### src/rtl/inst_enc.sv
// rtl/inst_enc.sv - RV32 field-bundle instruction encoder with output word FIFO
// Illegal bundles are consumed, not buffered, and flagged by a one-cycle err pulse.
module inst_enc #(
   parameter int FIFO_DEPTH = 2,
   parameter int COUNT_W    = 16
) (
   input  logic               clk,
   input  logic               rst,
   input  logic               in_valid,
   output logic               in_ready,
   input  logic [2:0]         fmt,
   input  logic [6:0]         opcode,
   input  logic [2:0]         func3,
   input  logic [6:0]         func7,
   input  logic [4:0]         rs1,
   input  logic [4:0]         rs2,
   input  logic [4:0]         rd,
   input  logic [31:0]        imm,
   output logic               out_valid,
   input  logic               out_ready,
   output logic [31:0]        inst,
   output logic               err,
   output logic [COUNT_W-1:0] inst_count
);

   localparam int AW = $clog2(FIFO_DEPTH);
   localparam logic [AW-1:0]    PTR_ONE = 1;
   localparam logic [AW:0]      OCC_ONE = 1;
   localparam logic [COUNT_W-1:0] CNT_ONE = 1;

   logic [31:0]   mem [FIFO_DEPTH];
   logic [AW-1:0] wptr;
   logic [AW-1:0] rptr;
   logic [AW:0]   occ;
   logic [31:0]   enc;
   logic          legal;
   logic          full;
   logic          take;
   logic          push;
   logic          pop;

   always_comb begin
      enc = '0;
      case (fmt)
         3'd0: enc = {func7, rs2, rs1, func3, rd, opcode};
         3'd1: enc = {imm[11:0], rs1, func3, rd, opcode};
         3'd2: enc = {imm[11:5], rs2, rs1, func3, imm[4:0], opcode};
         3'd3: enc = {imm[12], imm[10:5], rs2, rs1, func3, imm[4:1], imm[11], opcode};
         3'd4: enc = {imm[31:12], rd, opcode};
         3'd5: enc = {imm[20], imm[10:1], imm[11], imm[19:12], rd, opcode};
         3'd6: enc = {7'b0000001, rs2, rs1, 3'b001, rd, 7'b0101011};
         default: enc = '0;
      endcase
   end

   // LWPOSTINC forces its own opcode, so the low-bits check only applies to 0-5.
   assign legal = (fmt == 3'd6) || ((fmt != 3'd7) && (opcode[1:0] == 2'b11));

   assign full      = (32'(occ) == FIFO_DEPTH);
   assign in_ready  = !full;
   assign out_valid = (occ != '0);
   assign inst      = out_valid ? mem[rptr] : '0;
   assign take      = in_valid && in_ready;
   assign push      = take && legal;
   assign pop       = out_valid && out_ready;

   always_ff @(posedge clk) begin
      if (push) mem[wptr] <= enc;
   end

   always_ff @(posedge clk or posedge rst) begin
      if (rst) begin
         wptr       <= '0;
         rptr       <= '0;
         occ        <= '0;
         err        <= 1'b0;
         inst_count <= '0;
      end else begin
         err <= take && !legal;
         if (push) wptr <= wptr + PTR_ONE;
         if (pop) begin
            rptr       <= rptr + PTR_ONE;
            inst_count <= inst_count + CNT_ONE;
         end
         if (push && !pop)      occ <= occ + OCC_ONE;
         else if (!push && pop) occ <= occ - OCC_ONE;
      end
   end

endmodule

### config.mk
export PLATFORM = ihp-sg13g2
export DESIGN_NAME = inst_enc
export DESIGN_NICKNAME = d
export VERILOG_FILES = /design/src/rtl/inst_enc.sv
export SDC_FILE = /design/constraint.sdc
export NUM_CORES = 1
export LEC_CHECK = 0
export BUFFER_PORTS_ARGS = -buffer_cell sg13g2_buf_4
export CORE_MARGIN = 35
export CORE_UTILIZATION = 59
export CTS_CLUSTER_SIZE = 4
export DETAILED_ROUTE_END_ITERATION = 16
export PLACE_DENSITY = 0.91
export SLEW_MARGIN = 40
export SYNTH_ARGS = -nofsm -noshare
export SYNTH_HDL_FRONTEND = slang
export SYNTH_SLANG_ARGS = --single-unit
### constraint.sdc
create_clock -name clk -period 2.4 [get_ports clk]
set_input_delay 0.12 -clock clk [delete_from_list [all_inputs] [get_ports clk]]
set_output_delay 0.12 -clock clk [all_outputs]
set_load 0.1 [all_outputs]
# Word level (Yosys, flattened, before mapping)
# Memory sizes are Yosys's and may differ from the RTL's.
# Cells that the tools add are included.
# totals
register_bits,21
ram_bits,64
input_bits,71
output_inout_bits,51
elab_cells,41
memories,1
# op_classes
n_addsub,5
eq_ne,9
muxes,6
reduce_logical,15
# mem_list
name,depth,word_bits,rd,rd_clocked_by_memory_dff,wr,line_no,rtl
mem,2,32,1,0,1,31,logic [31:0] mem [FIFO_DEPTH];
# op_table
operator,n
32-bit one-hot mux with 7 select lines,1
32-bit two-way mux,1
"16-bit by 1-bit adder with 16-bit output, second input constant",1
"3-bit == test, second input constant",3
1-bit logical AND,7
"3-bit by 2-bit == test with 1-bit output, second input constant",2
"2-bit == test, second input constant",2
1-bit zero test,4
2-bit two-way mux,2
2-bit nonzero test,2
"3-bit by 1-bit == test with 1-bit output, second input constant",1
3-bit zero test,1
"3-bit inequality test, second input constant",1
"1-bit adder, second input constant",2
"2-bit by 1-bit adder with 2-bit output, second input constant",1
1-bit two-way mux,2
"2-bit by 1-bit subtractor with 2-bit output, second input constant",1
1-bit logical OR,1

# Longest topological paths before layout
# Gate-level depths: netlist of the first run.
# logic_depth
depth_word,8
mapped_depth,8
mapped_depth_nobuf,5

# Least setup slack after synthesis of the first run
# OpenSTA, ideal clock, no wires.
# synth_path
path_kind,register to register
from,register inst_count[4]
to,register inst_count[13]
setup_time_ns,0.138
t_arrival_ns,1.334
required_time_ns,2.262
setup_slack_ns,0.928
stages_incl_launch_ff,7
n_path_buf,2
synth_period_minus_slack_ns,1.472
path_cell_list,dfrbpq_1 and4_1 buf_1 and4_1 buf_1 nand4_1 xnor2_1
# synth_via
elab_chain_len,1
# synth_rtl
item,line_no,rtl
start: declaration,23,output logic [COUNT_W-1:0] inst_count
start signal: assignment,83,inst_count <= inst_count + CNT_ONE;
16-bit by 1-bit adder with 16-bit output,83,
# No other way between the ends.
# A chain may end at the register's enable or synchronous reset.

# Worst setup path after layout of the first run
# layout_path
from,register occ[1]
to,output port inst[17]
# layout_via
elab_chain_len,2
# layout_rtl
item,line_no,rtl
start: declaration,34,logic [AW:0] occ;
start signal: assignment,85,if (push && !pop) occ <= occ + OCC_ONE;
start signal: assignment,86,else if (!push && pop) occ <= occ - OCC_ONE;
2-bit nonzero test,61,assign out_valid = (occ != '0);
32-bit two-way mux,62,assign inst = out_valid ? mem[rptr] : '0;
end: declaration,21,"output logic [31:0] inst,"
# No other way between the ends.

==> results of run 1 <==
[cells in the final DEF, fill, tap and decap left out, types with 16 or more instances in the layout]
master    instances
a21o_1           21
a21oi_1          35
and2_1           20
buf_1            37
buf_4           122
buf_8            16
dfrbpq_1         85
inv_1            22
mux2_1           64
nand2_1          46
nand2b_1         41
tiehi            64
xnor2_1          16
[what timing repair did]
item / CTS / global route
resized for setup: 0 / 0
hold buffers: 1 / 0
endpoints found under the hold margin: 2 / 0
[logic make-up after synthesis]
| logic type | after synthesis |
|---|---|
| other cells | 1 |
| xor+xnor | 18 |
| simple gates | 159 |
| mux | 65 |
| compound gates | 82 |
| buf+inv | 47 |
| flops | 85 |
[area by class of cell]
type / count / area, µm² / share of cell area
repair buffers: 159 / 2040 / 0.187
flip-flops and latches: 85 / 4160 / 0.382
multi-input cells: 324 / 3730 / 0.342
inverters: 11 / 59.9 / 0.00549
clock inverters: 11 / 59.9 / 0.00549
clock buffers: 17 / 392 / 0.0359
tie cells: 64 / 464 / 0.0426
[state kept, by name (all words and copies together) (netlist names)]
| signal | count |
|---|---|
| rptr | 1 |
| wptr | 1 |
| err | 1 |
| mem | 64 |
| occ | 2 |
| inst_count | 16 |
[per-stage QoR]
stage	area [µm²]	setup slack, ps	instances	utilization
after floorplan	8770	928	520	-
after global placement	10400	853	642	0.777
after detailed placement	10400	792	642	0.777
after CTS	10900	661	671	0.811
after global routing	10900	558	671	0.811
final	10900	682	671	0.811
[layer usage]
metal,routed length [µm],share of wire,vias up
Metal1,-,-,1982
Metal2,11400,0.56,1835
Metal3,8100,0.40,112
Metal4,831,0.041,0
Metal5,0,0,-
[worst max path at each step]
stage	start	to	cells after the start
2_1_floorplan	inst_count[4]$_DFFE_PP0P_	inst_count[13]$_DFFE_PP0P_	6
3_3_place_gp	fmt[1]	mem[0][3]$_DFFE_PP_	7
3_5_place_dp	fmt[1]	mem[0][3]$_DFFE_PP_	7
4_1_cts	occ[1]$_DFFE_PP0P_	inst[17]	6
5_1_grt	occ[1]$_DFFE_PP0P_	inst[17]	6
6_report	occ[1]$_DFFE_PP0P_	inst[17]	6
[cells in the mapped netlist, types with 6 or more instances]
cell	count
a21o_1	21
a21oi_1	35
a22oi_1	7
and2_1	20
buf_1	24
dfrbpq_1	85
inv_1	11
mux2_1	64
nand2_1	46
nand2b_1	41
nand3_1	8
nand3b_1	6
nand4_1	7
nor2_1	8
nor2b_1	6
o21ai_1	14
or2_1	7
xnor2_1	16
[power groups by stage]
stage | combinational, mW | clock [mW] | sequential [mW]
after CTS | 2.87 | 0.905 | 2.95
after floorplan | 1.97 | 0 | 3.02
after global routing | 3.00 | 0.953 | 2.99
after global placement | 2.81 | 0 | 2.93
final | 2.84 | 0.893 | 2.94
after detailed placement | 2.84 | 0 | 2.96
[tightest hold or removal path, cell delays in order]
cell,delay (ps)
buf_4,80
nand2_1,60
xnor2_1,60
==> flow_results.org, run 1 <==
** STA
- Setup TNS after final layout :: 0 ps
- RSZ-0062 raised after global routing :: no
- Final critical-path share of the clock period :: 0.716
- Pins over their fanout limit :: 1
- Derived from the worst setup path, the maximum achievable clock frequency is 582 MHz.
- Slew Viols, Final :: 0
- Worst Clk Skew :: 5.63 ps
- Final critical-path required period :: 1720 ps
- Setup violations remaining at the end of the flow were counted as 0.
- Smallest hold slack :: 26.8 ps
- Worst-margin pin slew :: 335 ps
- The hold violation total from the final report came to 0.
- Relative slew slack :: 0.866

** Setup path
- Setup slack on the worst reg-to-reg path comes out at 890 ps.
- For the worst flop-to-flop path, the logic depth is 6.
- Of all nets on the critical path, the largest fanout is 8.
- Among the stages of the critical path, the cell type that occurs most often is buf_1.
- STA classifies the critical path startpoint as a flop.
- Capturing point of the worst reg2reg path :: mem[0][3]$_DFFE_PP_
- Delay of the slowest critical-path stage :: 220 ps
- The worst setup path is captured at an output port.
- Data arrives at the worst endpoint at 1600 ps.
- Critical path cell sequence :: nor2_1 -> buf_1 -> buf_1 -> buf_1 -> a21oi_1 -> buf_4
- Cell family with most CP delay :: buffers and inverters
- Required time at the worst-slack endpoint :: 2280 ps
- Cell with the biggest individual delay on the critical path :: dfrbpq_1
- The setup path with the least slack is of type flop to output port.
- Buf+Inv Stages, Crit Path :: 4
- In this run the critical register-to-register path is launched from occ[0]$_DFFE_PP0P_.

** Logic synthesis
- Largest cells by area after synthesis :: dfrbpq_1 50%, mux2_1 14%, nand2b_1 4.5%, nand2_1 4.0%, a21oi_1 3.8%
- Synthesis instantiated 30 different standard cells from the library.
- Multiplexer share of the synthesized area :: 0.142
- After technology mapping, the gate count stands at 457.
- Post-synth top flop :: dfrbpq_1
- By area, the combinational part of the netlist is dominated by simple AND/OR/NAND/NOR gates.
- A synthesized cell averages 18.2 µm².
- Area share of and/or/nand/nor cells after synthesis :: 0.171
- Of the total synthesized cell area, the portion taken by XOR and XNOR cells is 0.0314.
- For this run, the number of Yosys warnings is 1.
- For this run, the register share of the synthesized area comes to 0.501.
- Synthesis inferred 85 register bits.
- Area of the mapped netlist :: 8320 µm²
- The share of synthesized area in the top cell type comes to 0.501.
- Compound-Gate Fraction of Synth Area :: 0.103
- Cell type with the highest aggregate area in the netlist :: dfrbpq_1

** Power
- Across the VDD grid, the largest voltage drop is 0.00735 V.
- Power comes to 6.68 mW.
- Power per Cell Area :: 612 nW/µm²
- Net switching component of the power :: 2.50 mW
- Internal power :: 4.18 mW
- Portion of total power attributed to sequential cells :: 0.440
- Switching fraction of total power :: 0.374
- The share of total power dissipated in combinational logic is 0.426.
- Reported leakage power :: 252 nW
- Clock network fraction of design power :: 0.134

** Global route
- First-pass GRT wire length :: 30100 µm
- Metal2 track demand over resource in global routing :: 0.200
- Global routing usage summed across all routing layers :: 0.0755
- Final global-route overflow total :: 0
- The number of global-route vias before repair is 4013.
- The initial antenna violation count is 0.
- Entering global routing, the biggest net connects 17 pins.
- Highest-utilization routing layer at the global route stage :: Metal2
- In the global route stage, Metal4 resource usage came out at 0.00181.
- Metal3 layer usage reported by global route :: 0.109

** Route
- The pre-antenna-repair detailed-routing pass consisted of 4 iterations.
- Total wirelength of the detailed-routed design :: 20300 µm
- The routed layout has 3929 vias.
- In the routed design, unresolved DRC markers number 0.
- The detailed router finished its first iteration with 218 violations.
- In the routed layout, each cell is associated on average with a via count of 5.86.
- The count of nets left with antenna violations once routing finished came out at 0.
- Dividing the detail-routed wire length by the instance count gives 30.3 µm.

** CTS
- At the later pin of the worst-skew pair, clock insertion delay measures 330 ps.
- For this design, the sink count on the clock tree is 85.
- Clk pin slew, worst setup/hold paths :: 40 ps
- The longest clock path from root to sink contains 2 buffers.
- Once the clock tree was built, the setup fixing pass inserted 0 buffers.
- In this run the number of H-tree levels came out at 4.
- Total CTS buffers :: 17
- The root buffer cell chosen for the clock tree is buf_4.
- Clock tree from TritonCTS :: done

** Hold path
- WHS Endpoint :: inst_count[0]$_DFFE_PP0P_
- Count of cells along the worst hold path :: 3
- Startpoint of the lowest-slack hold path :: out_ready
- The worst hold path belongs to the class primary input to flop.

** Placed design
- Placed wire-length estimate after detailed placement :: 16600 µm
- At the end of routability-driven placement, the weighted congestion stood at 0.547.
- Port buffering added 121 buffers.

** Floorplan
- The initial utilization of the core area, before any placement, comes to 0.619.
- 122 I/O pins were placed.
- From bottom edge to top edge, the die measures 189 µm.
- The total area inside the core boundary comes to 13400 µm².
- For this floorplan the total number of well-tap instances is 0.
- The floorplan step defined a die boundary enclosing 35600 µm².
- Number of placement rows :: 30
- The die is 189 µm wide.

** Run status
- Violated checks :: fanout limit
- The flow ran to the end, but the final reports show violations.

** Layout
- Filler cells :: 495
- Proportion of layout cells with a drive suffix above 1 :: 0.210
- Number of antenna repair diodes :: 0
- Synth-to-layout area growth :: 31.2%
- Total number of nets in the final design :: 733

** Job
- Max cap viols :: 0
(Power assumes the default switching activity.)
==> run 2, diff against run 1 <==
Settings changed: ABC_AREA set to 1, CORE_UTILIZATION 59 to 49, PLACE_DENSITY 0.91 to 0.82.
Clock period 2.4 ns to 1.5 ns, I/O delays scaled along.
==> flow_results.org, run 2 <==
** Setup path
- On the critical path, the stage with the largest delay is an instance of a221oi_1.
- Capturing point of the worst reg2reg path :: inst_count[15]$_DFFE_PP0P_
- STA classifies the critical path endpoint as an output port.
- The endpoint required time on the critical path was 1420 ps (-860 ps).
- The largest fanout of any net on the critical path is 8 (unchanged).
- The length in cells of the worst reg-to-reg path is 8 (+2).
- By startpoint and endpoint, the worst setup path is classified as flop to output port.
- Delay of the slowest critical-path stage :: 250 ps (+30 ps)
- Buf+Inv Stages, Crit Path :: 3 (-1)
- Critical path cell sequence :: inv_1 -> buf_2 -> a221oi_1 -> buf_8
- The endpoint arrival time on the critical path came to 1320 ps (-280 ps).
- In this design, the largest share of critical-path delay is due to buffers and inverters.
- Start of the worst register-to-register path :: inst_count[1]$_DFFE_PP0P_
- Worst-case register-to-register setup slack :: 140 ps (-750 ps)
- Type of element launching the critical path :: flop

** Logic synthesis
- Syn Inst Count :: 480 (+5.0%)
- Cell type with the highest aggregate area in the netlist :: dfrbpq_1
- Most repeated cell in the gate-level netlist after synthesis :: dfrbpq_1
- Largest cells by area after synthesis :: dfrbpq_1 53%, nor2_1 5.5%, nand2_1 5.3%, mux2_1 4.6%, o21ai_1 4.5%
- Post-synthesis register bit count :: 85 (unchanged)
- The cell area after synthesis is 7870 µm² (-5.3%).
- Post-synth top flop :: dfrbpq_1
- The synthesis warning total came to 1 (unchanged).
- Sorting the synthesized cells by how often they occur yields 85 x dfrbpq_1, 60 x nor2_1, 58 x inv_1, 58 x nand2_1, 39 x o21ai_1.
- The synthesized area per cell came to 16.4 µm² (-9.9%).
- The register area share after synthesis is 0.529 (+0.0282).
- The area share of the leading cell type in the synthesized netlist came to 0.529 (+0.0282).
- Post-synth cell types :: 28 (-6.7%)

** Route
- Per-cell routed wire length :: 28.3 µm (-6.6%)
- The number of remaining DRC errors was 0 (unchanged).
- The wire length after detailed routing was 20400 µm (+0.26%).
- The number of vias in the routed layout was 4025 (+2.4%).
- The detailed-routing iteration count for the pre-antenna-repair pass is 5 (+1).
- Routed Antenna Nets :: 0 (unchanged)
- The average vias per placed instance was 5.59 (-4.5%).
- The first-iteration detailed-routing DRC count was 225 (+3.2%).

** Power
- The leakage power was 367 nW (+46%).
- The highest ir drop seen on vdd came to 0.0190 V (+160%).
- The power per cell area is 1090 nW/µm² (+79%).

** Layout
- Register with the highest flop count :: mem
- The fill cell total of the finished layout is 706 (+43%).
- The library cell used most frequently in the layout, excluding fill and tap cells, is buf_4.
- The final instance area is 10800 µm² (-1.0%).
- Synth-to-layout area growth :: 37.1%
- Flip-flop count of the largest register after layout :: 64 (unchanged)
- Leaving out fill and tap cells, the most frequent cells in the layout are 122 x buf_4, 84 x dfrbpq_1, 69 x inv_1.
- The largest registers in the layout are mem x64, inst_count x16, occ x2.
- Proportion of layout cells with a drive suffix above 1 :: 0.236 (+0.0260)
- Total number of nets in the final design :: 782 (+6.7%)
- The number of antenna diodes is 0 (unchanged).
- Core occupancy in the finished layout :: 0.704 (-0.107)

** Floorplan
- The height of the chip was 197 µm (+4.3%).
- Number of placement rows :: 32 (+6.7%)
- The horizontal die dimension came to 197 µm (+4.3%).
- The number of tap cells inserted is 0 (unchanged).
- Die ar. :: 38700 µm² (+8.7%)
- The count of pins on the block boundary was 122 (unchanged).
- The core region area is 15300 µm² (+14%).
- Effective utilization at floorplan :: 0.514 (-0.105)

** STA
- The final-layout worst hold slack is 21.9 ps (-4.88 ps).
- For this run, the top clock speed supported by timing is 719 MHz.
- The slew at the pin closest to its max-slew limit is 351 ps (+15.7 ps).
- Final hold viol count :: 0 (unchanged)
- Final critical-path required period :: 1390 ps
- Slew Viols, Final :: 0 (unchanged)
- Relative slew slack :: 0.860 (-0.00628)
- Setup repair after global routing left no endpoint under its margin.
- The worst setup skew after layout came to 5.03 ps (-0.603 ps).
- Setup TNS after final layout :: 0 ps (unchanged)
- Final setup slack of the worst path :: 110 ps (-573 ps)
- The max-fanout violation count came to 1 (unchanged).
- In the finished design, the share of the clock period the worst path needs comes to 0.927.
- Final number of setup-violating endpoints :: 0 (unchanged)

** Global route
- The initial antenna violation count was 0 (unchanged).
- Metal2 track demand over resource in global routing :: 0.177 (-0.0234)
- Final global-route overflow total :: 0 (unchanged)
- Global routing usage summed across all routing layers :: 0.0692 (-0.00634)
- The number of global-route vias before repair was 4056 (+1.1%).
- The Metal3 demand-to-capacity share in global routing was 0.107 (-0.00252).
- First-pass GRT wire length :: 29900 µm (-0.74%)
- Highest-utilization routing layer at the global route stage :: Metal2
- The global routing Metal4 resource utilization is 0 (-0.00181).
- Maximum number of pins on one net before global-route repair :: 17 (unchanged)

** Placed design
- The setup slack after placement was 153 ps (-639 ps).
- Placed wire-length estimate after detailed placement :: 16800 µm (+0.79%)
- The count of port buffers added during placement is 121 (unchanged).
- Placer's final routability congestion estimate :: 0.596 (+9.0%)
- Placement Cell Area :: 10100 µm² (-3.1%)

** Hold path
- Startpoint of the lowest-slack hold path :: opcode[3]
- The worst hold path belongs to the class primary input to flop.
- The worst hold path terminates at mem[1][3]$_DFFE_PP_.
- Count of cells along the worst hold path :: 4 (+1)

** CTS
- Number of H-tree levels :: 4 (unchanged)
- CTS sink count :: 85 (unchanged)
- The clock latency at the later pin of the worst-skew pair is 340 ps (about the same).
- Total CTS buffers :: 17 (unchanged)
- Clk pin slew, worst setup/hold paths :: 40 ps (about the same)
- Root cell of the clock tree :: buf_4
- Number of buffers on the longest clock path :: 2 (unchanged)
- Clock tree from TritonCTS :: done

** Job
- Max cap viols :: 0 (unchanged)

** Run status
- The checks that failed: fanout limit.
- Outcome :: finished, violations left
==> run 2: changes by cell type after synthesis, moves of 12 or more <==
cell	previous run	this run
nor2_1	8	60
inv_1	11	58
mux2_1	64	20
nand2b_1	41	4
o21ai_1	14	39
a21o_1	21	2
and2_1	20	1
a221oi_1	5	21
nand2_1	46	58
==> run 2: logic make-up after synthesis <==
logic type / Yosys count / synth area share
compound gates: 116 / 0.153
simple gates: 158 / 0.159
mux: 20 / 0.0461
flops: 85 / 0.529
xor+xnor: 14 / 0.0258
other cells: 1 / 0.000922
buf+inv: 86 / 0.0871
==> run 2: worst max path at each step <==
stage,startpoint,to,slack (ps),cells after the start
global placement,fmt[1],mem[0][15]$_DFFE_PP_,260,10
detailed placement,fmt[1],mem[0][19]$_DFFE_PP_,150,10
global route,occ[0]$_DFFE_PP0P_,mem[1][14]$_DFFE_PP_,5,9
CTS,rptr$_DFFE_PP0P_,inst[14],10,5
finish,occ[1]$_DFFE_PP0P_,inst[2],110,4
floorplan,rptr$_DFFE_PP0P_,inst[24],0.1,3
==> run 2: area by class of cell <==
cell class              instances  area, µm²  share of cell area
tie cells                      64        464              0.0430
flip-flops and latches         85       4170               0.386
inverters                      58        316              0.0292
clock inverters                11       59.9             0.00555
clock buffers                  17        392              0.0363
multi-input cells             308       3070               0.284
repair buffers                177       2330               0.216
==> run 2: layer usage <==
layer / up-vias / wire (µm)
Metal5: - / 23
Metal1: 2072 / -
Metal3: 117 / 8500
Metal2: 1834 / 11100
Metal4: 2 / 750
==> run 2: metrics by stage <==
step                instances  power [mW]
floorplan                 543        8.69
global placement          681        10.2
detailed placement        681        10.3
CTS                       720        11.8
global route              720        12.3
finish                    720        11.8
==> run 2: worst min-delay path: cells and delay by family <==
| kind | cells | cell delay, ps |
|---|---|---|
| buf+inv | 1 | 60 |
| compound gates | 2 | 150 |
| simple gates | 1 | 40 |
==> run 2: power breakdown <==
group	internal (mW)	switching, mW
clock	0.827	0.606
sequential	4.30	0.320
combinational	1.68	4.09
==> run 2: timing repair <==
| item | in CTS | in global routing |
|---|---|---|
| pin swaps | 0 | 2 |
| setup endpoints to repair | 4 | 25 |
| setup buffers | 0 | 0 |
| endpoints found under the hold margin | 13 | 0 |
| resized for setup | 1 | 12 |
| hold buffers | 11 | 0 |
==> run 3, diff against run 2 <==
Settings changed: REMOVE_ABC_BUFFERS set to 1.
==> flow_results.org, run 3 (synthesis results as in run 2) <==
** Run status
- The flow ran to the end, but the final reports show violations.
- The checks that failed: fanout limit.

** Layout
- Top flop regs :: mem x64, inst_count x16, occ x2
- The share of final-layout standard cells stronger than drive strength 1 was 0.215 (-0.0208).
- The number of flip-flops in the largest register came to 64 (unchanged).
- Synth-to-layout area growth :: 36.6%
- Leading cell types in the layout, fill and taps excluded :: 114 x buf_4, 84 x dfrbpq_1, 69 x inv_1
- The count of nets after finishing is 782 (unchanged).
- Number of antenna repair diodes :: 0 (unchanged)
- Most common cell after layout, fill and taps aside :: buf_4
- Register with the highest flop count :: mem
- The fill cell total of the finished layout was 679 (-3.8%).

** STA
- Setup repair after global routing left no endpoint under its margin.
- The final worst-path cycle share was 0.938 (+0.0106).
- Final setup slack of the worst path :: 93.7 ps (-15.9 ps)
- The slew at the pin closest to its max-slew limit is 258 ps (-93.0 ps).
- Final hold viol count :: 0 (unchanged)
- Final critical-path required period :: 1410 ps (+15.9 ps)
- Final number of setup-violating endpoints :: 0 (unchanged)
- Relative slew slack :: 0.897 (+0.0371)
- The fmax was 711 MHz (-1.1%).
- The max-fanout violation count is 1 (unchanged).
- The max-slew violation total from the final report was 0 (unchanged).
- The sum of negative setup slack came to 0 ps (unchanged).
- The worst setup skew after layout is 4.60 ps (-0.433 ps).

** Route
- Detail Route Metal4 WL :: 848 µm (+13%)
- The first-iteration detailed-routing DRC count came to 300 (+33%).
- The average vias per placed instance came to 5.50 (-1.7%).
- Count of vias placed by the detailed router :: 3957 (-1.7%)
- Total wirelength of the detailed-routed design :: 19100 µm (-6.3%)
- The amount of wire on Metal3 after detailed routing was 7630 µm (-10%).
- Routed Antenna Nets :: 0 (unchanged)
- Per-cell routed wire length :: 26.5 µm (-6.3%)
- The wire length the detailed router placed on Metal2 is 10600 µm (-4.5%).
- The detailed-routing iteration count for the pre-antenna-repair pass was 4 (-1).
- Remaining DRCs :: 0 (unchanged)

** Floorplan
- Count of pins on the block boundary :: 122 (unchanged)
- The overall die area is 38700 µm² (unchanged).
- The starting utilization of the core area is 0.514 (unchanged).
- Number of placement rows :: 32 (unchanged)
- The number of tap cells inserted is 0 (unchanged).
- The horizontal die dimension came to 197 µm (unchanged).
- The core region area came to 15300 µm² (unchanged).
- Vertical extent of the die :: 197 µm (unchanged)

** CTS
- The number of H-tree levels is 4 (unchanged).
- The clock-pin slew of the registers on the worst-case setup and hold paths is 30 ps (about the same).
- Clock latency on the worst-skew pair :: 330 ps (about the same)
- The cell sitting at the root of the clock tree is a buf_4.
- Number of buffers on the longest clock path :: 2 (unchanged)
- TritonCTS built the clock tree.
- The setup fix buffers added after clock tree synthesis was 0 (unchanged).
- The number of clock sinks was 85 (unchanged).
- The TritonCTS buffer count was 17 (unchanged).

** Job
- The max-cap violation count is 0 (unchanged).

** Placed design
- Port bufs :: 121 (unchanged)
- Placer's final routability congestion estimate :: 0.541 (-9.2%)
- Placed wire-length estimate after detailed placement :: 16100 µm (-3.9%)
- The setup slack after placement was 142 ps (-10.7 ps).

** Power
- Switching fraction of total power :: 0.419 (-0.00502)
- The highest ir drop seen on vdd was 0.0153 V (-20%).
- Power per Cell Area :: 1100 nW/µm² (+0.37%)
- Reported leakage power :: 374 nW (+1.8%)
- The internal power of the cells was 6.87 mW (+0.87%).
- Net switching component of the power :: 4.95 mW (-1.2%)
- Logic pwr share :: 0.489 (+0.002)
- The sequential share of power is 0.391 (about the same).
- The clock power share was 0.120 (about the same).

** Setup path
- The worst register-to-register path begins at occ[0]$_DFFE_PP0P_.
- Arrival time of data at the critical path endpoint :: 1330 ps (about the same)
- Delay of the slowest critical-path stage :: 240 ps (about the same)
- Cell with the biggest individual delay on the critical path :: a221oi_1
- Capturing element type of the critical path :: output port
- By startpoint and endpoint, the worst setup path is classified as flop to output port.
- The critical path goes through inv_1 -> buf_2 -> buf_2 -> a221oi_1 -> buf_8.
- Startpoint of the most critical setup path :: occ[0]$_DFFE_PP0P_
- CP most frequent cell :: buf_2
- Buf+Inv Stages, Crit Path :: 4 (+1)
- The largest fanout of any net on the critical path is 8 (unchanged).
- Cell family with most CP delay :: buffers and inverters
- Required time at the worst-slack endpoint :: 1420 ps (about the same)
- Type of element launching the critical path :: flop

** Global route
- The aggregate global-route resource usage is 0.0650 (-0.00416).
- The number of global-route vias before repair was 4027 (-0.71%).
- Final global-route overflow total :: 0 (unchanged)
- First-pass GRT wire length :: 28400 µm (-4.8%)
- Maximum number of pins on one net before global-route repair :: 17 (unchanged)
- Number of antenna violations at the first check in global routing :: 0 (unchanged)

** Hold path
- Startpoint of the lowest-slack hold path :: rs1[1]
- Worst hold path type :: primary input to flop
run 3: final timing paths:
| check | endpoint | slack [ps] | cells past startpoint |
|---|---|---|---|
| hold / removal | mem[0][16]$_DFFE_PP_ | 20 | 3 |
| min in group asynchronous | inst_count[8]$_DFFE_PP0P_ | 90 | 2 |
| setup / recovery | inst[5] | 90 | 5 |
| max in group asynchronous | occ[1]$_DFFE_PP0P_ | 1100 | 3 |
| setup reg to reg | mem[1][30]$_DFFE_PP_ | 120 | 9 |
| hold reg to reg | mem[1][0]$_DFFE_PP_ | 290 | 2 |
run 3: through the flow:
stage	util	hold WS, ps	cell area (µm²)	instances	power [mW]
6_report	0.702	16.0	10800	720	11.8
5_1_grt	0.702	0.993	10800	720	12.3
4_1_cts	0.697	1.45	10700	719	11.8
3_5_place_dp	0.657	279	10100	682	10.3
3_3_place_gp	0.657	276	10100	682	10.2
2_1_floorplan	-	246	7960	515	8.52
run 3: routing by layer:
| metal | part of all wire | global-route usage | vias up |
|---|---|---|---|
| Metal2 | 0.56 | 0.169 | 1773 |
| Metal5 | 0 | 0 | - |
| Metal3 | 0.40 | 0.0970 | 110 |
| Metal1 | - | - | 2074 |
| Metal4 | 0.044 | 0.00122 | 0 |
run 3: final cells by class:
class / count / area (µm²) / share of cell area
inverters: 58 / 316 / 0.0293
clock buffers: 17 / 392 / 0.0364
multi-input cells: 308 / 3020 / 0.280
tie cells: 64 / 464 / 0.0432
repair buffers: 177 / 2340 / 0.218
clock inverters: 11 / 59.9 / 0.00557
flip-flops and latches: 85 / 4170 / 0.387
run 3: what timing repair did:
item | CTS | global route
gates resized for setup | 3 | 8
endpoints found under the hold margin | 8 | 1
endpoints found under the setup margin | 3 | 23
pin swaps | 0 | 2
hold buffers | 9 | 1
run 3: worst reg2reg max path, stage delays in order, from the launching register on:
cell and delay (ps):
dfrbpq_1 210, inv_1 90, nand2_1 70, and2_1 120, nand2_2 90, nor2_1 150
buf_2 170, buf_1 190, nand2_1 100, o21ai_1 60
run 3: power by group through the flow:
stage               sequential (mW)  clock [mW]  combinational, mW
detailed placement             4.65           0               5.63
floorplan                      4.93           0               3.59
finish                         4.62        1.42               5.78
global route                   4.68        1.53               6.10
global placement               4.63           0               5.56
CTS                            4.62        1.45               5.73
